The PDK used here is IHP SG13G2 with a modified .lib file: the timing, capacitance and power values were changed, while the .lef, .gds and wire RC files are unchanged. All results below are for the modified .lib, and differ from what the original PDK gives.

### config.mk
export PLATFORM = ihp-sg13g2
export DESIGN_NAME = alu
export DESIGN_NICKNAME = d
export VERILOG_FILES = /design/src/rtl/alu_pkg.sv /design/src/rtl/alu_compare.sv /design/src/rtl/alu.sv
export SDC_FILE = /design/constraint.sdc
export NUM_CORES = 1
export LEC_CHECK = 0
export ABC_AREA = 0
export BUFFER_PORTS_ARGS = -buffer_cell sg13g2_buf_2
export CORE_ASPECT_RATIO = 0.7
export CORE_MARGIN = 35
export CORE_UTILIZATION = 50
export CTS_CLUSTER_SIZE = 8
export DETAILED_ROUTE_END_ITERATION = 7
export LIB_FILES = /design/modified/sg13g2_stdcell_typ_1p20V_25C.lib
export PLACE_DENSITY = 0.69
export SLEW_MARGIN = 20
export SYNTH_ARGS = -nofsm -noshare
export SYNTH_HDL_FRONTEND = slang
export SYNTH_SLANG_ARGS = --single-unit
### constraint.sdc
create_clock -name clk_w_i -period 6.3 [get_ports clk_w_i]
set_input_delay 0.945 -clock clk_w_i [delete_from_list [all_inputs] [get_ports clk_w_i]]
set_output_delay 0.945 -clock clk_w_i [all_outputs]
set_load 0.02 [all_outputs]
### src/rtl/alu_pkg.sv
// Shared constants for the execute-stage ALU: operation codes and width defaults.
// Imported by alu and alu_compare.
package alu_pkg;

  localparam int DATA_WIDTH  = 32;
  localparam int SHAMT_WIDTH = 5;

  localparam logic [3:0] ALU_ADD  = 4'b0000;
  localparam logic [3:0] ALU_SLL  = 4'b0001;
  localparam logic [3:0] ALU_SLT  = 4'b0010;
  localparam logic [3:0] ALU_SLTU = 4'b0011;
  localparam logic [3:0] ALU_XOR  = 4'b0100;
  localparam logic [3:0] ALU_SRL  = 4'b0101;
  localparam logic [3:0] ALU_OR   = 4'b0110;
  localparam logic [3:0] ALU_AND  = 4'b0111;
  localparam logic [3:0] ALU_SUB  = 4'b1000;
  localparam logic [3:0] ALU_SRA  = 4'b1101;

  // True for the ten codes that select a real operation.
  function automatic logic is_legal_op(input logic [3:0] op);
    logic legal;
    legal = 1'b0;
    case (op)
      ALU_ADD, ALU_SLL, ALU_SLT, ALU_SLTU, ALU_XOR,
      ALU_SRL, ALU_OR, ALU_AND, ALU_SUB, ALU_SRA: legal = 1'b1;
      default: legal = 1'b0;
    endcase
    return legal;
  endfunction

endpackage

### src/rtl/alu_compare.sv
// Combinational operand comparator producing the branch-resolution flags.
module alu_compare
  import alu_pkg::*;
#(
  parameter int WIDTH = alu_pkg::DATA_WIDTH
) (
  input  logic [WIDTH-1:0] a_data,
  input  logic [WIDTH-1:0] b_data,
  output logic             eq,
  output logic             ltu,
  output logic             gteu,
  output logic             lts,
  output logic             gtes
);

  assign eq   = (a_data == b_data);
  assign ltu  = (a_data < b_data);
  assign lts  = ($signed(a_data) < $signed(b_data));
  // Greater-or-equal is the exact complement, so each pair is always one-hot.
  assign gteu = ~ltu;
  assign gtes = ~lts;

endmodule

### src/rtl/alu.sv
// RV32I-style integer ALU with registered result and comparison flags (one-cycle latency).
// Optional ALU_ILLEGAL_OP_EN adds a registered illegal_op_w_o_h output.
module alu #(
  parameter int DATA_WIDTH  = alu_pkg::DATA_WIDTH,
  parameter int SHAMT_WIDTH = alu_pkg::SHAMT_WIDTH
) (
  input  logic                  clk_w_i,
  input  logic                  rst_w_i_l,
  input  logic [DATA_WIDTH-1:0] a_data_w_i,
  input  logic [DATA_WIDTH-1:0] b_data_w_i,
  input  logic [3:0]            alu_control_w_i,
  input  logic                  addi_sub_flag_w_i,
  input  logic                  store_force_add_flag_w_i,
  output logic [DATA_WIDTH-1:0] alu_res_w_o,
  output logic                  eq_w_o_h,
  output logic                  gteu_w_o_h,
  output logic                  ltu_w_o_h,
  output logic                  gtes_w_o_h,
  output logic                  lts_w_o_h
`ifdef ALU_ILLEGAL_OP_EN
  ,
  output logic                  illegal_op_w_o_h
`endif
);

  import alu_pkg::*;

  logic [SHAMT_WIDTH-1:0] shamt;
  logic [DATA_WIDTH-1:0]  sum;
  logic [DATA_WIDTH-1:0]  diff;
  logic [DATA_WIDTH-1:0]  sll_res;
  logic [DATA_WIDTH-1:0]  srl_res;
  logic [DATA_WIDTH-1:0]  sra_res;
  logic [DATA_WIDTH-1:0]  res_next;
  logic                   eq_next;
  logic                   ltu_next;
  logic                   gteu_next;
  logic                   lts_next;
  logic                   gtes_next;

  logic [DATA_WIDTH-1:0]  res_reg;
  logic                   eq_reg;
  logic                   ltu_reg;
  logic                   gteu_reg;
  logic                   lts_reg;
  logic                   gtes_reg;

  alu_compare #(
    .WIDTH (DATA_WIDTH)
  ) u_compare (
    .a_data (a_data_w_i),
    .b_data (b_data_w_i),
    .eq     (eq_next),
    .ltu    (ltu_next),
    .gteu   (gteu_next),
    .lts    (lts_next),
    .gtes   (gtes_next)
  );

  // Only the low bits of B select the shift distance; upper bits are ignored.
  assign shamt   = b_data_w_i[SHAMT_WIDTH-1:0];
  assign sum     = a_data_w_i + b_data_w_i;
  assign diff    = a_data_w_i - b_data_w_i;
  assign sll_res = a_data_w_i << shamt;
  assign srl_res = a_data_w_i >> shamt;
  assign sra_res = $unsigned($signed(a_data_w_i) >>> shamt);

  always_comb begin
    res_next = '0;
    if (store_force_add_flag_w_i) begin
      // Address generation for loads/stores always adds.
      res_next = sum;
    end else begin
      case (alu_control_w_i)
        ALU_ADD:  res_next = sum;
        ALU_SLL:  res_next = sll_res;
        ALU_SLT:  res_next = {{(DATA_WIDTH-1){1'b0}}, lts_next};
        ALU_SLTU: res_next = {{(DATA_WIDTH-1){1'b0}}, ltu_next};
        ALU_XOR:  res_next = a_data_w_i ^ b_data_w_i;
        ALU_SRL:  res_next = srl_res;
        ALU_OR:   res_next = a_data_w_i | b_data_w_i;
        ALU_AND:  res_next = a_data_w_i & b_data_w_i;
        ALU_SUB:  res_next = addi_sub_flag_w_i ? diff : sum;
        ALU_SRA:  res_next = sra_res;
        default:  res_next = '0;
      endcase
    end
  end

  always_ff @(posedge clk_w_i) begin
    if (!rst_w_i_l) begin
      res_reg  <= '0;
      eq_reg   <= 1'b0;
      ltu_reg  <= 1'b0;
      gteu_reg <= 1'b0;
      lts_reg  <= 1'b0;
      gtes_reg <= 1'b0;
    end else begin
      res_reg  <= res_next;
      eq_reg   <= eq_next;
      ltu_reg  <= ltu_next;
      gteu_reg <= gteu_next;
      lts_reg  <= lts_next;
      gtes_reg <= gtes_next;
    end
  end

  assign alu_res_w_o = res_reg;
  assign eq_w_o_h    = eq_reg;
  assign ltu_w_o_h   = ltu_reg;
  assign gteu_w_o_h  = gteu_reg;
  assign lts_w_o_h   = lts_reg;
  assign gtes_w_o_h  = gtes_reg;

`ifdef ALU_ILLEGAL_OP_EN
  logic illegal_next;
  logic illegal_reg;

  assign illegal_next = ~store_force_add_flag_w_i & ~is_legal_op(alu_control_w_i);

  always_ff @(posedge clk_w_i) begin
    if (!rst_w_i_l) begin
      illegal_reg <= 1'b0;
    end else begin
      illegal_reg <= illegal_next;
    end
  end

  assign illegal_op_w_o_h = illegal_reg;
`endif

endmodule

### ihp-sg13g2_excerpts/config.mk
# Some lines of ihp-sg13g2/config.mk
# A value set with ?= is a default, which the design's own settings replace.
export DONT_USE_CELLS += \
sg13g2_lgcp_1 \
sg13g2_sighold \
sg13g2_slgcp_1 \
sg13g2_dfrbp_2
export IO_PLACER_V ?= Metal2
export IO_PLACER_H ?= Metal3
export CORE_MARGIN ?= 17.5
export PLACE_DENSITY ?= 0.65
export MIN_ROUTING_LAYER    ?= Metal2
export MAX_ROUTING_LAYER    ?= Metal5
### ihp-sg13g2_excerpts/tech.lef
# Some lines of ihp-sg13g2/lef/sg13g2_tech.lef
LAYER Metal2
  TYPE ROUTING ;
  DIRECTION VERTICAL ;
  PITCH 0.48 ;
  WIDTH 0.20 ;
END Metal2
LAYER Metal3
  TYPE ROUTING ;
  DIRECTION HORIZONTAL ;
  PITCH 0.42 ;
  WIDTH 0.20 ;
END Metal3
LAYER Metal4
  TYPE ROUTING ;
  DIRECTION VERTICAL ;
  PITCH 0.48 ;
  WIDTH 0.20 ;
END Metal4
LAYER Metal5
  TYPE ROUTING ;
  DIRECTION HORIZONTAL ;
  PITCH 0.42 ;
  WIDTH 0.20 ;
END Metal5
# Some lines of ihp-sg13g2/lef/sg13g2_stdcell.lef
SITE CoreSite
  CLASS CORE ;
  SIZE 0.48 BY 3.78 ;
END CoreSite
### ihp-sg13g2_excerpts/setRC.tcl
# Some lines of ihp-sg13g2/setRC.tcl
# Resistance in kohm and capacitance in pF, per um of wire. Final timing uses extracted values instead.
set_layer_rc -layer Metal2 -resistance 2.53519E-03 -capacitance 1.69121E-04
set_layer_rc -layer Metal3 -resistance 1.54329E-03 -capacitance 1.82832E-04
set_layer_rc -layer Metal4 -resistance 6.31424E-04 -capacitance 1.66454E-04
set_layer_rc -layer Metal5 -resistance 6.84051E-04 -capacitance 8.57431E-05
set_wire_rc -signal -resistance 2.07259E-03 -capacitance 1.73072E-04
set_wire_rc -clock -resistance 2.48603E-03 -capacitance 1.44812E-04
### ihp-sg13g2_excerpts/modified/cells.lib
/* modified .lib: these are not the original PDK's values */
/* Excerpt of the modified library that the flow read. It holds, for a selection of cell families,
   the type with the most instances after synthesis of the first run. It also covers part of the
   worst setup path after layout of the first run. Delay tables are given for some arcs of that
   path, cut to the rows and columns near its slews and loads. Where several tables fit an arc's
   edges, the slowest sets its delay; tables that set no delay on this path are left out. The other
   tables are samples, cut to their first index points. Everything else is left out. */
/* /design/modified/sg13g2_stdcell_typ_1p20V_25C.lib (modified) */
library (sg13g2_stdcell_typ_1p20V_25C) {
  delay_model : table_lookup;
  capacitive_load_unit (1,pf);
  leakage_power_unit : "1pW";
  time_unit : "1ns";
  voltage_unit : "1V";
  input_threshold_pct_fall : 50;
  input_threshold_pct_rise : 50;
  nom_voltage : 1.2;
  output_threshold_pct_fall : 50;
  output_threshold_pct_rise : 50;
  slew_lower_threshold_pct_fall : 20;
  slew_lower_threshold_pct_rise : 20;
  slew_upper_threshold_pct_fall : 80;
  slew_upper_threshold_pct_rise : 80;
  power_lut_template (POWER_7x7ds1) {
    variable_1 : input_transition_time;
    variable_2 : total_output_net_capacitance;
  }
  lu_table_template (TIMING_DELAY_7x7ds1) {
    variable_1 : input_net_transition;
    variable_2 : total_output_net_capacitance;
  }
  power_lut_template (passive_POWER_7x1ds1) {
    variable_1 : input_transition_time;
  }
  cell (sg13g2_a21oi_1) {
    area : 9.072;
    cell_leakage_power : 91.5816;
    pin (Y) {
      direction : "output";
      function : "!((A1*A2)+B1)";
    }
    pin (A1) {
      direction : "input";
      capacitance : 0.00232072;
      rise_capacitance : 0.00229916;
      fall_capacitance : 0.00234228;
    }
    pin (A2) {
      direction : "input";
      capacitance : 0.00234811;
      rise_capacitance : 0.00238378;
      fall_capacitance : 0.00231243;
    }
    pin (B1) {
      direction : "input";
      capacitance : 0.00221628;
      rise_capacitance : 0.00227058;
      fall_capacitance : 0.002162;
    }
  }
  cell (sg13g2_a221oi_1) {
    area : 14.5152;
    pin (Y) {
      direction : "output";
      function : "!((A1*A2)+(B1*B2)+C1)";
      timing () {
        related_pin : "B2";
        timing_sense : negative_unate;
        timing_type : combinational;
        when : "(A1 * !A2 * B1 * !C1)";
        cell_rise (TIMING_DELAY_7x7ds1) {
          index_1 ("0.0186, 0.0966, 0.174");
          index_2 ("0.001, 0.0234");
          values ( \
            "0.100896, 0.288486", \
            "0.128091, 0.317335", \
            "0.14804, 0.342481" \
          );
        }
      }
    }
    pin (A1) {
      direction : "input";
      capacitance : 0.00228424;
      rise_capacitance : 0.00226476;
      fall_capacitance : 0.00230372;
    }
    pin (A2) {
      direction : "input";
      capacitance : 0.0023119;
      rise_capacitance : 0.00234909;
      fall_capacitance : 0.00227473;
    }
    pin (B1) {
      direction : "input";
      capacitance : 0.00225189;
      rise_capacitance : 0.00224548;
      fall_capacitance : 0.00225829;
    }
    pin (B2) {
      direction : "input";
      capacitance : 0.00232585;
      rise_capacitance : 0.00237564;
      fall_capacitance : 0.00227607;
    }
    pin (C1) {
      direction : "input";
      capacitance : 0.00219904;
      rise_capacitance : 0.00225869;
      fall_capacitance : 0.00213939;
    }
  }
  cell (sg13g2_and2_1) {
    area : 9.072;
    cell_leakage_power : 125.225;
    pin (X) {
      direction : "output";
      function : "(A*B)";
      timing () {
        related_pin : "A";
        timing_sense : positive_unate;
        timing_type : combinational;
        cell_fall (TIMING_DELAY_7x7ds1) {
          index_1 ("0.0966, 0.174");
          index_2 ("0.001, 0.0234");
          values ( \
            "0.0899375, 0.147249", \
            "0.110853, 0.169767" \
          );
        }
      }
    }
    pin (A) {
      direction : "input";
      capacitance : 0.00205947;
      rise_capacitance : 0.00206094;
      fall_capacitance : 0.002058;
    }
    pin (B) {
      direction : "input";
      capacitance : 0.00205426;
      rise_capacitance : 0.0020975;
      fall_capacitance : 0.00201102;
    }
  }
  cell (sg13g2_buf_1) {
    area : 7.2576;
    cell_leakage_power : 71.7061;
    pin (X) {
      direction : "output";
      function : "A";
    }
    pin (A) {
      direction : "input";
      capacitance : 0.00212759;
      rise_capacitance : 0.00215517;
      fall_capacitance : 0.00210001;
    }
  }
  cell (sg13g2_buf_2) {
    area : 9.072;
    pin (X) {
      direction : "output";
      function : "A";
      timing () {
        related_pin : "A";
        timing_sense : positive_unate;
        timing_type : combinational;
        cell_rise (TIMING_DELAY_7x7ds1) {
          index_1 ("0.0186, 0.0966");
          index_2 ("0.001, 0.0468");
          values ( \
            "0.0538256, 0.121154", \
            "0.0897681, 0.158134" \
          );
        }
      }
    }
    pin (A) {
      direction : "input";
      capacitance : 0.0024621;
      rise_capacitance : 0.00250322;
      fall_capacitance : 0.00242099;
    }
  }
  cell (sg13g2_dfrbpq_1) {
    area : 48.9888;
    cell_leakage_power : 536.042;
    pin (Q) {
      direction : "output";
      function : "IQ";
      timing () {
        related_pin : "CLK";
        timing_sense : non_unate;
        timing_type : rising_edge;
        cell_rise (TIMING_DELAY_7x7ds1) {
          index_1 ("0.0186, 0.0966");
          index_2 ("0.001, 0.0234, 0.039");
          values ( \
            "0.164128, 0.232634, 0.278116", \
            "0.203577, 0.272687, 0.318291" \
          );
        }
      }
    }
    pin (CLK) {
      direction : "input";
      capacitance : 0.00279738;
      rise_capacitance : 0.00299904;
      fall_capacitance : 0.0025621;
      internal_power () {
        rise_power (passive_POWER_7x1ds1) {
          index_1 ("0.0186, 0.0966");
          values ( \
            "0.0110468, 0.0106605" \
          );
        }
      }
    }
    pin (D) {
      direction : "input";
      capacitance : 0.00143382;
      rise_capacitance : 0.00142363;
      fall_capacitance : 0.00144402;
    }
    pin (RESET_B) {
      direction : "input";
      capacitance : 0.00513753;
      rise_capacitance : 0.00514756;
      fall_capacitance : 0.00512916;
    }
    ff (IQ,IQN) {
      clear : "RESET_B'";
      clocked_on : "CLK";
      next_state : "D";
    }
  }
  cell (sg13g2_inv_1) {
    area : 5.4432;
    cell_leakage_power : 50.4026;
    pin (Y) {
      direction : "output";
      function : "!(A)";
      timing () {
        related_pin : "A";
        timing_sense : negative_unate;
        timing_type : combinational;
        cell_rise (TIMING_DELAY_7x7ds1) {
          index_1 ("0.0186, 0.0966, 0.174");
          index_2 ("0.001, 0.0234");
          values ( \
            "0.0255002, 0.105272", \
            "0.0493934, 0.15795", \
            "0.0613295, 0.199677" \
          );
        }
      }
    }
    pin (A) {
      direction : "input";
      capacitance : 0.00206456;
      rise_capacitance : 0.00210182;
      fall_capacitance : 0.00202731;
    }
  }
  cell (sg13g2_mux2_1) {
    area : 18.144;
    cell_leakage_power : 266.046;
    pin (X) {
      direction : "output";
      function : "(!S*A0)+(S*A1)";
      timing () {
        related_pin : "A0";
        timing_sense : positive_unate;
        timing_type : combinational;
        cell_rise (TIMING_DELAY_7x7ds1) {
          index_1 ("0.0186, 0.0966, 0.174");
          index_2 ("0.001, 0.0234");
          values ( \
            "0.0754296, 0.142855", \
            "0.109336, 0.177079", \
            "0.13241, 0.201005" \
          );
        }
      }
      internal_power () {
        related_pin : "S";
        rise_power (POWER_7x7ds1) {
          index_1 ("0.0186, 0.0966");
          index_2 ("0.001, 0.0234");
          values ( \
            "0.0121629, 0.0126729", \
            "0.0120405, 0.0125246" \
          );
        }
      }
    }
    pin (A0) {
      direction : "input";
      capacitance : 0.0025303;
      rise_capacitance : 0.00256894;
      fall_capacitance : 0.00249165;
    }
    pin (A1) {
      direction : "input";
      capacitance : 0.002625;
      rise_capacitance : 0.00266348;
      fall_capacitance : 0.00258651;
    }
    pin (S) {
      direction : "input";
      capacitance : 0.00459578;
      rise_capacitance : 0.0046379;
      fall_capacitance : 0.00455367;
    }
  }
  cell (sg13g2_nand2_1) {
    area : 7.2576;
    cell_leakage_power : 89.3702;
    pin (Y) {
      direction : "output";
      function : "!(A*B)";
    }
    pin (A) {
      direction : "input";
      capacitance : 0.00239532;
      rise_capacitance : 0.00242994;
      fall_capacitance : 0.0023607;
    }
    pin (B) {
      direction : "input";
      capacitance : 0.00247184;
      rise_capacitance : 0.0025697;
      fall_capacitance : 0.00237397;
    }
  }
  cell (sg13g2_nand3_1) {
    area : 9.072;
    pin (Y) {
      direction : "output";
      function : "!(A*B*C)";
      timing () {
        related_pin : "B";
        timing_sense : negative_unate;
        timing_type : combinational;
        cell_fall (TIMING_DELAY_7x7ds1) {
          index_1 ("0.3294, 0.6408");
          index_2 ("0.001, 0.0234");
          values ( \
            "0.11476, 0.296186", \
            "0.145496, 0.379861" \
          );
        }
      }
    }
    pin (A) {
      direction : "input";
      capacitance : 0.00239021;
      rise_capacitance : 0.00242006;
      fall_capacitance : 0.00236035;
    }
    pin (B) {
      direction : "input";
      capacitance : 0.00249788;
      rise_capacitance : 0.00258538;
      fall_capacitance : 0.00241038;
    }
    pin (C) {
      direction : "input";
      capacitance : 0.00247271;
      rise_capacitance : 0.00257321;
      fall_capacitance : 0.00237221;
    }
  }
  cell (sg13g2_nor2_1) {
    area : 7.2576;
    cell_leakage_power : 42.291;
    pin (Y) {
      direction : "output";
      function : "!(A+B)";
    }
    pin (A) {
      direction : "input";
      capacitance : 0.00304068;
      rise_capacitance : 0.00301218;
      fall_capacitance : 0.00306918;
    }
    pin (B) {
      direction : "input";
      capacitance : 0.00291906;
      rise_capacitance : 0.00299277;
      fall_capacitance : 0.00284534;
    }
  }
  cell (sg13g2_nor4_2) {
    area : 21.7728;
    pin (Y) {
      direction : "output";
      function : "!(A+B+C+D)";
      timing () {
        related_pin : "B";
        timing_sense : negative_unate;
        timing_type : combinational;
        cell_rise (TIMING_DELAY_7x7ds1) {
          index_1 ("0.0966, 0.174");
          index_2 ("0.001, 0.0468");
          values ( \
            "0.193705, 0.599625", \
            "0.217977, 0.630839" \
          );
        }
      }
    }
    pin (A) {
      direction : "input";
      capacitance : 0.00575888;
      rise_capacitance : 0.00569235;
      fall_capacitance : 0.0058254;
    }
    pin (B) {
      direction : "input";
      capacitance : 0.00571716;
      rise_capacitance : 0.00569981;
      fall_capacitance : 0.0057345;
    }
    pin (C) {
      direction : "input";
      capacitance : 0.00567206;
      rise_capacitance : 0.00570015;
      fall_capacitance : 0.00564397;
    }
    pin (D) {
      direction : "input";
      capacitance : 0.00553397;
      rise_capacitance : 0.00571868;
      fall_capacitance : 0.00534926;
    }
  }
  cell (sg13g2_o21ai_1) {
    area : 9.072;
    cell_leakage_power : 100.046;
    pin (Y) {
      direction : "output";
      function : "!((A1+A2)*B1)";
      timing () {
        related_pin : "A1";
        timing_sense : negative_unate;
        timing_type : combinational;
        cell_rise (TIMING_DELAY_7x7ds1) {
          index_1 ("0.0186, 0.0966");
          index_2 ("0.001, 0.0234");
          values ( \
            "0.0554784, 0.18561", \
            "0.0791391, 0.212507" \
          );
        }
      }
      internal_power () {
        related_pin : "B1";
        rise_power (POWER_7x7ds1) {
          index_1 ("0.0186, 0.0966");
          index_2 ("0.001, 0.0234");
          values ( \
            "0.00195054, 0.00254204", \
            "0.0017739, 0.00227019" \
          );
        }
      }
    }
    pin (A1) {
      direction : "input";
      capacitance : 0.00252866;
      rise_capacitance : 0.00259813;
      fall_capacitance : 0.00245919;
    }
    pin (A2) {
      direction : "input";
      capacitance : 0.00250545;
      rise_capacitance : 0.00264566;
      fall_capacitance : 0.00236525;
    }
    pin (B1) {
      direction : "input";
      capacitance : 0.00240722;
      rise_capacitance : 0.00247472;
      fall_capacitance : 0.00233973;
    }
  }
  cell (sg13g2_or2_1) {
    area : 9.072;
    cell_leakage_power : 79.2775;
    pin (X) {
      direction : "output";
      function : "(A+B)";
    }
    pin (A) {
      direction : "input";
      capacitance : 0.00180219;
      rise_capacitance : 0.00179529;
      fall_capacitance : 0.00180908;
    }
    pin (B) {
      direction : "input";
      capacitance : 0.0016769;
      rise_capacitance : 0.00171474;
      fall_capacitance : 0.00163905;
    }
  }
  cell (sg13g2_or3_1) {
    area : 12.7008;
    pin (X) {
      direction : "output";
      function : "(A+B+C)";
      timing () {
        related_pin : "C";
        timing_sense : positive_unate;
        timing_type : combinational;
        cell_fall (TIMING_DELAY_7x7ds1) {
          index_1 ("0.0186, 0.0966");
          index_2 ("0.001, 0.0234, 0.039");
          values ( \
            "0.171213, 0.284787, 0.343167", \
            "0.214784, 0.329348, 0.387267" \
          );
        }
      }
    }
    pin (A) {
      direction : "input";
      capacitance : 0.00189379;
      rise_capacitance : 0.00190151;
      fall_capacitance : 0.00188607;
    }
    pin (B) {
      direction : "input";
      capacitance : 0.00184517;
      rise_capacitance : 0.001872;
      fall_capacitance : 0.00181834;
    }
    pin (C) {
      direction : "input";
      capacitance : 0.00175425;
      rise_capacitance : 0.00182455;
      fall_capacitance : 0.00168395;
    }
  }
  cell (sg13g2_tiehi) {
    area : 7.2576;
    cell_leakage_power : 47.6142;
    pin (L_HI) {
      direction : "output";
      function : "1";
    }
  }
  cell (sg13g2_xnor2_1) {
    area : 14.5152;
    cell_leakage_power : 107.122;
    pin (Y) {
      direction : "output";
      function : "!(A^B)";
      timing () {
        related_pin : "A";
        timing_sense : non_unate;
        timing_type : combinational;
        cell_rise (TIMING_DELAY_7x7ds1) {
          index_1 ("0.0186, 0.0966");
          index_2 ("0.001, 0.0234");
          values ( \
            "0.0582038, 0.199464", \
            "0.0876734, 0.233884" \
          );
        }
      }
    }
    pin (A) {
      direction : "input";
      capacitance : 0.00522826;
      rise_capacitance : 0.00525913;
      fall_capacitance : 0.0051974;
    }
    pin (B) {
      direction : "input";
      capacitance : 0.00473213;
      rise_capacitance : 0.00475194;
      fall_capacitance : 0.00471232;
    }
  }
}
Results with the modified .lib:
* Yosys cells after proc, flatten, opt, wreduce, memory -nomap -nowiden
Index checks and enable logic that the tools add are counted.
Storage, ports and cells: register bits 37
Cells by class: shifts and indexed selects 3, mux-type cells 3, add/subtract/negate cells 2, bitwise operators 5, eq/ne operators 10, reductions and logical operators 1, $lt $le $gt $ge 2
Operator list (count):
- case mux 32 bit (10 select lines) | 1
- < comparator 32 bit | 2
- 2-to-1 mux 32 bit | 2
- adder 32 bit | 1
- bitwise AND 32 bit | 1
- equality test 32 bit | 1
- OR 32 bit | 1
- left shift 32 x 5 -> 32 bit | 1
- >> shifter 32 x 5 -> 32 bit | 1
- >>> shifter 32 x 5 -> 32 bit | 1
- subtractor 32 bit | 1
- bitwise XOR 32 bit | 1
- equality test 4 x 3 -> 1 bit, second input constant | 4
- equality test 4 x 2 -> 1 bit, second input constant | 2
- equality test 4 bit, second input constant | 2
- equality test 4 x 1 -> 1 bit, second input constant | 1
- zero test 4 bit | 1
- NOT 1 bit | 2

* Logic depth before layout (Yosys ltp)
Gate-level depths: netlist of the first run.
word-level depth 4, depth in mapped cells 17, depth with buffers taken out 11

* Cells and area by module
A second synthesis of the first run with hierarchy kept.
Unflattened totals: cells, all modules 1825, area, all modules 19334.0 um2
By module, submodules not included:
- alu | area an instance 17325.5 um2, cells an instance 1617, times used 1
- alu_compare | area an instance 2008.5 um2, cells an instance 208, times used 1

* Least setup slack after synthesis of the first run
Ideal clock, no wire load.
path type input-to-reg, start input port b_data_w_i[11], end register res_reg[0], in the netlist alu_res_w_o[0], path buffers 3, stages on the path 14, setup slack 3266 ps, arrival time 2891 ps, library setup time 143 ps, path through buf_16 > nor2b_2 > nor3_1 > or3_1 > buf_4 > a221oi_1 > buf_4 > nor3_2 > nor4_2 > nor4_2 > nor4_2 > nand3_1 > and2_1 > a221oi_1
On the way: longest elaborated chain between the ends 3, elaborated cells between the ends (all ways) 4, those cells by class 2 x order compare; 2 x mux
RTL lines:
- from (decl) | RTL line alu.sv:10 | input logic [DATA_WIDTH-1:0] b_data_w_i,
- < comparator 32 bit, on equally long branches | RTL line alu_compare.sv:17, alu_compare.sv:18
- case mux 32 bit (10 select lines) (*) | RTL line alu.sv:74 | case (alu_control_w_i)
- 2-to-1 mux 32 bit (*) | RTL line alu.sv:70 | if (store_force_add_flag_w_i) begin
- to (signal assigned) | RTL line alu.sv:99 | res_reg <= res_next;
- to (decl) | RTL line alu.sv:41 | logic [DATA_WIDTH-1:0] res_reg;
Mark *: on every way between the ends. The rest lies on a longest branch, timed or not. A chain may end at the register's enable or synchronous reset.

* Worst setup path in the final report of the first run
Ends and elaborated chain as after synthesis.

* The excerpt's cells in the synthesized netlist of the first run
Instances and area:
- o21ai_1 | count 208, area of all instances 1887.0 um2
- buf_1 | count 180, area of all instances 1306.4 um2
- nand2_1 | count 171, area of all instances 1241.0 um2
- nor2_1 | count 165, area of all instances 1197.5 um2
- a21oi_1 | count 140, area of all instances 1270.1 um2
- mux2_1 | count 111, area of all instances 2014.0 um2
- nand3_1 | count 67, area of all instances 607.8 um2
- inv_1 | count 51, area of all instances 277.6 um2
- xnor2_1 | count 50, area of all instances 725.8 um2
- a221oi_1 | count 42, area of all instances 609.6 um2
- dfrbpq_1 | count 37, area of all instances 1812.6 um2
- and2_1 | count 37, area of all instances 335.7 um2
- buf_2 | count 28, area of all instances 254.0 um2
- or2_1 | count 12, area of all instances 108.9 um2
- nor4_2 | count 7, area of all instances 152.4 um2
- or3_1 | count 5, area of all instances 63.5 um2
- tiehi | count 1, area of all instances 7.3 um2
- other types (21) | count 330, area of all instances 3888.4 um2
- total | count 1642, area of all instances 17759.5 um2

* Slew, load and delay along the final worst setup path of the first run
Loads are pin plus wire capacitance. Wire resistance can move a delay away from a plain table lookup.
Launch: path type input-to-reg, input arrival 0.9450 ns
Arc by arc:
- buf_2 | arc A -> X, transitions rise -> rise, wire delay to the input 0.0001 ns, input slew 0.0001 ns, load 0.0344 pF, cell delay 0.0938 ns, output arrival 1.0388 ns
- nor2b_2 | arc B_N -> Y, transitions rise -> rise, wire delay to the input 0.0007 ns, input slew 0.0755 ns, load 0.0042 pF, cell delay 0.1704 ns, output arrival 1.2099 ns
- nor3_1 | arc B -> Y, transitions rise -> fall, wire delay to the input 0.0000 ns, input slew 0.0640 ns, load 0.0023 pF, cell delay 0.0696 ns, output arrival 1.2795 ns
- or3_1 | arc C -> X, transitions fall -> fall, wire delay to the input 0.0000 ns, input slew 0.0424 ns, load 0.0162 pF, cell delay 0.2614 ns, output arrival 1.5409 ns
- a221oi_1 | arc B2 -> Y, transitions fall -> rise, wire delay to the input 0.0002 ns, input slew 0.1130 ns, load 0.0226 pF, cell delay 0.3160 ns, output arrival 1.8571 ns
- nor3_2 | arc C -> Y, transitions rise -> fall, wire delay to the input 0.0006 ns, input slew 0.3173 ns, load 0.0347 pF, cell delay 0.2459 ns, output arrival 2.1036 ns
- nor4_2 | arc C -> Y, transitions fall -> rise, wire delay to the input 0.0010 ns, input slew 0.1893 ns, load 0.0258 pF, cell delay 0.4254 ns, output arrival 2.5300 ns
- nor4_2 | arc A -> Y, transitions rise -> fall, wire delay to the input 0.0001 ns, input slew 0.4031 ns, load 0.0084 pF, cell delay 0.2071 ns, output arrival 2.7372 ns
- nor4_2 | arc B -> Y, transitions fall -> rise, wire delay to the input 0.0001 ns, input slew 0.1450 ns, load 0.0229 pF, cell delay 0.4052 ns, output arrival 3.1425 ns
- nand3_1 | arc B -> Y, transitions rise -> fall, wire delay to the input 0.0002 ns, input slew 0.3657 ns, load 0.0059 pF, cell delay 0.1596 ns, output arrival 3.3024 ns
- and2_1 | arc A -> X, transitions fall -> fall, wire delay to the input 0.0000 ns, input slew 0.1123 ns, load 0.0051 pF, cell delay 0.1048 ns, output arrival 3.4072 ns
- a221oi_1 | arc B2 -> Y, transitions fall -> rise, wire delay to the input 0.0001 ns, input slew 0.0287 ns, load 0.0037 pF, cell delay 0.1273 ns, output arrival 3.5346 ns
At the end point: arrival time 3.5346 ns, required time 6.3301 ns, setup slack 2.7955 ns

Results with the modified .lib:
==> run summary, run 1 <==
Fraction of layout cells with a size suffix above 1 = 8.10%
Metal4 routed WL = 4.49 mm
Syn Inst Count = 1642
Hold_buf cts = 0
Post-CTS setup buffers = 0
Metal2 wire length = 23.1 mm
Worst slew pin tran = 0.752 ns
Post-synthesis sequential area ratio = 10.2%
Slowest CP cell = nor4_2
CP bufs+invs = 1
Die area = 0.0672 mm^2
Synthesized cell area = 0.0178 mm^2
Row cnt = 40
Crit-path most repeated cell = nor4_2
Die width = 295 um
Tot GR Track Use = 10.8%
Core area = 0.0340 mm^2
Final worst slack = 2.80 ns
Clock tree buffer depth = 2
Vias in the first global route = 11800
Max-fanout violation count = 0
Metal3 WL = 29.3 mm
Final Util = 54.0%
Dominant cells by area after synthesis = mux2_1 (11%), o21ai_1 (11%), dfrbpq_1 (10%), buf_1 (7.4%), a21oi_1 (7.2%)
Wire per inst = 33.8 um
Max-slew headroom = 70.0%
Ys flop type = dfrbpq_1
Initial antenna violation count = 0
CP cell instances = buf_2, nor2b_2, nor3_1, or3_1, a221oi_1, nor3_2, nor4_2, nor4_2, nor4_2, nand3_1, and2_1, a221oi_1
TritonCTS Sinks = 37
Vias = 12300
First-pass GRT wire length = 84.5 mm
Max incr delay on CP = 0.43 ns
Final hold vios = 0
I/O pins = 109
Hold Path Class = in2reg
Pre-CTS setup slack = 2.62 ns
First DRT Iteration DRCs = 1082
Crit path DAT = 3.53 ns
Residual DRC = 0
Critical path endpoint category = register
Nets = 1788
Yosys top cell area share = 11.3%
Yosys warnings = 1
# setup viols final = 0
TritonCTS clock tree = done
IO buf count = 108
Outcome = finished, final reports clean
Worst vdd ir = 1.30 mV
Max FO, Critical Path = 8
Total power = 1.17 mW
Delay-heaviest family, CP = simple AND/OR/NAND/NOR gates
Number of synthesized register bits = 37
Setup TNS = 0 ns
Final wirelength = 58.0 mm
Largest net degree at the start of global routing = 9
Post-CTS Resized = 0
Dominant cell type by area after synthesis = mux2_1
TritonCTS Buffers = 9
Initial Util = 52.2%
RD Place Congestion = 0.675
Leakage power total = 853 nW
Critical Path Source Type = primary input
Count leader, synth = o21ai_1
Clk root buf = buf_8
F_max = 285 MHz
Grt total ovfl = 0
Post-Syn Area per Cell = 10.8 um^2
H-tree levels = 3
Post-layout min period = 3.50 ns
Req. time, crit path = 6.33 ns
Area growth syn-to-layout = 3.40%
RSZ-0062 raised after global routing = no
Post-route antenna net violation count = 0
Clock transition at path regs = 0.03 ns
Vias per cell = 7.17
Setup CP Type = in2reg
Max-slew violation count = 0
Top cells by count, synth = o21ai_1 (208), buf_1 (180), nand2_1 (171)
Placement Cell Area = 0.0181 mm^2
MaxCap Viol Count = 0
Distinct cell type count after synthesis = 38
N_diodes = 0
Final instance area = 0.0184 mm^2
Power per cell area = 63.9 mW/mm^2
Period utilization = 55.6%
Die Ht = 228 um
Tap cells = 0
DR pass1 iterations = 5
Final HPWL from detailed placement = 49.2 mm
## metal layers
metal / vias up / track usage [%] / share of wire (%)
Metal2: 5635 / 22.2 / 40
Metal1: 5780 / - / -
Metal4: 83 / 0.462 / 7.7
Metal3: 807 / 20.3 / 50
Metal5: - / 0.496 / 2.0
## report_power, final
group          switching (mW)  total, mW  internal [mW]
Clock                  0.0766      0.226          0.148
Combinational           0.327      0.596          0.269
Sequential            0.00339      0.353          0.349
Total                   0.407       1.17          0.766
## cell families after synthesis
family | synth area share (%)
xor+xnor | 6.54
buf+inv | 12.6
mux | 12.2
compound gates | 26.6
flops | 10.2
other cells | 0.0409
simple gates | 31.8
## path summary, 6_finish.rpt
| path | startpoint | end | slack, ns | depth (start not counted) |
|---|---|---|---|---|
| hold / removal | alu_control_w_i[1] | alu_res_w_o[0] | 1.0 | 3 |
| setup / recovery | b_data_w_i[11] | alu_res_w_o[0] | 2.80 | 12 |
## cell type report
type / instances / area, um^2
clock buffer: 12 / 240
fill: 2121 / 15700
inverter: 53 / 292
multi-input combinational: 1322 / 13700
sequential: 37 / 1810
tie: 37 / 269
timing repair buffer: 256 / 2050
## flip-flops by register name, summed over array words and instances (netlist names)
signal       cells
ltu_w_o_h        1
eq_w_o_h         1
gteu_w_o_h       1
alu_res_w_o     32
gtes_w_o_h       1
lts_w_o_h        1
## through the flow
stage	std cells	hold WS, ns
floorplan	1678	1.14
CTS	1717	0.968
detailed placement	1705	1.17
finish	1717	0.999
global route	1717	0.971
global placement	1705	1.17
## layout by cell type (no fill, tap or decap)
cell type  count
mux2_1       111
nor4_2         7
and3_1         9
nor2_2         2
buf_2        111
a21oi_1      140
a21oi_2        1
o21ai_1      208
and2_1        37
inv_1         51
xor2_1        30
a221oi_1      42
tiehi         37
nand3_1       67
mux4_1         4
nand3b_1       4
a22oi_1       45
or4_1          5
nor4_1        13
nand2b_1      41
and4_1         6
nand2_1      171
nor3_1        48
nor2b_1       38
inv_2          2
or3_1          5
nor2_1       165
dfrbpq_1      37
buf_1        148
nand4_1       18
nor2b_2        4
or2_1         12
nor3_2         3
xnor2_1       50
a21o_1        36
buf_8          9
(Power assumes the default switching activity.)
==> inputs of run 2 (changes only) <==
==> constraint.sdc (replaced) <==
create_clock -name clk_w_i -period 3.7 [get_ports clk_w_i]
set_input_delay 0.555 -clock clk_w_i [delete_from_list [all_inputs] [get_ports clk_w_i]]
set_output_delay 0.555 -clock clk_w_i [all_outputs]
set_load 0.02 [all_outputs]
Results with the modified .lib:
==> run 2 against run 1 <==
Global-route usage up 0.15 points. Via count up 1.0%. Cell count up 0.76%. Sequential share of layout area down 0.052 points. Sequential cell count unchanged. Design area up 0.53%. Count of clock-buffer cells in the layout unchanged. Die area unchanged. Largest cell class unchanged.
==> run summary, run 2 (synthesis results as in run 1) <==
N_diodes = 0
Max-slew headroom = 72.8%
Nets = 1801
Final hold vios = 0
Post-CTS Resized = 0
Max FO, Critical Path = 8
Period utilization = 83.7%
Metal3 WL = 29.3 mm
Final worst slack = 0.603 ns
Area of the multi-input gates = 0.0137 mm^2
Power per cell area = 109 mW/mm^2
Initial Util = 52.2%
Vias per cell = 7.18
Post-CTS setup buffers = 0
Hold_buf cts = 0
Vias in the first global route = 11900
Max-fanout violation count = 0
Tap cells = 0
RSZ-0062 raised after global routing = no
Req. time, crit path = 3.72 ns
Vias = 12400
RD Place Congestion = 0.648
Wire per inst = 34.0 um
First-pass GRT wire length = 85.3 mm
Metal2 wire length = 23.2 mm
DR pass1 iterations = 5
Core area = 0.0340 mm^2
Worst slew pin tran = 0.682 ns
Initial antenna violation count = 0
Row cnt = 40
Die Ht = 228 um
Largest register FFs = 32
Fill count = 2160
TritonCTS clock tree = done
First DRT Iteration DRCs = 1238
Final HPWL from detailed placement = 49.7 mm
Pre-CTS setup slack = 0.485 ns
Worst vdd ir = 2.10 mV
Outcome = finished, final reports clean
Largest net degree at the start of global routing = 9
Die area = 0.0672 mm^2
MaxCap Viol Count = 0
Metal4 routed WL = 4.69 mm
Final wirelength = 58.8 mm
TritonCTS Buffers = 9
TritonCTS Sinks = 37
Max-slew violation count = 0
Residual DRC = 0
Fraction of layout cells with a size suffix above 1 = 8.15%
Clk root buf = buf_8
# setup viols final = 0
Register Area = 0.00181 mm^2
Grt total ovfl = 0
H-tree levels = 3
Commonest non-fill, non-tap cells in the layout = o21ai_1 (208), nand2_1 (171), nor2_1 (165)
I/O pins = 109
Setup CP Type = in2reg
Clock transition at path regs = 0.03 ns
Leakage power total = 840 nW
Hold Path Class = in2reg
Clock tree buffer depth = 2
Post-layout min period = 3.10 ns
Setup TNS = 0 ns
Critical path endpoint category = register
Tot GR Track Use = 11.0%
Critical Path Source Type = primary input
Commonest non-fill, non-tap cell in the layout = o21ai_1
Die width = 295 um
IO buf count = 108
Crit path DAT = 3.12 ns
Post-route antenna net violation count = 0
Area growth syn-to-layout = 3.95%
F_max = 323 MHz
-- run 2: cell count changes in the layout (fill, tap and decap cells not counted), sizes merged --
cell	delta
buf	+13
-- run 2: stage by stage --
step           utilization [%]  instances  power, mW  hold WS (ns)  cell area, um^2
5_1_grt                   54.2       1730       2.10         0.600            18500
4_1_cts                   54.2       1730       1.98         0.592            18500
2_1_floorplan                -       1678       1.34         0.753            18000
3_3_place_gp              53.5       1718       1.58         0.781            18200
3_5_place_dp              53.5       1718       1.59         0.784            18200
6_report                  54.2       1730       2.01         0.617            18500
-- run 2: path summary, 6_finish.rpt --
path / from / to / slack [ns] / cells after the start
max: b_data_w_i[11] / alu_res_w_o[0] / 0.60 / 12
min: alu_control_w_i[1] / alu_res_w_o[0] / 0.62 / 3
-- run 2: critical path, cell delays in order --
cell and delay (ns):
buf_2 0.09, nor2b_2 0.17, nor3_1 0.07, or3_1 0.28
a221oi_1 0.30, nor3_2 0.23, nor4_2 0.40, nor4_2 0.21
nor4_2 0.40, nand3_1 0.16, and2_1 0.11, a221oi_1 0.13
-- run 2: cell type report --
cell class,instances,area share (%)
Timing Repair Buffer,269,11.7
Sequential cell,37,9.82
Inverter,53,1.58
Multi-Input combinational cell,1322,74.2
Clock buffer,12,1.30
Tie cell,37,1.45
-- run 2: power breakdown --
part           total, mW  internal [mW]  switching (mW)
combinational       1.02          0.461           0.562
sequential         0.601          0.595         0.00634
clock              0.385          0.252           0.132
total               2.01           1.31           0.700
-- run 2: routing by layer --
metal   share of wire, %  track usage (%)
Metal4               8.0            0.576
Metal2                39             22.4
Metal5               2.8            0.667
Metal3                50             20.4
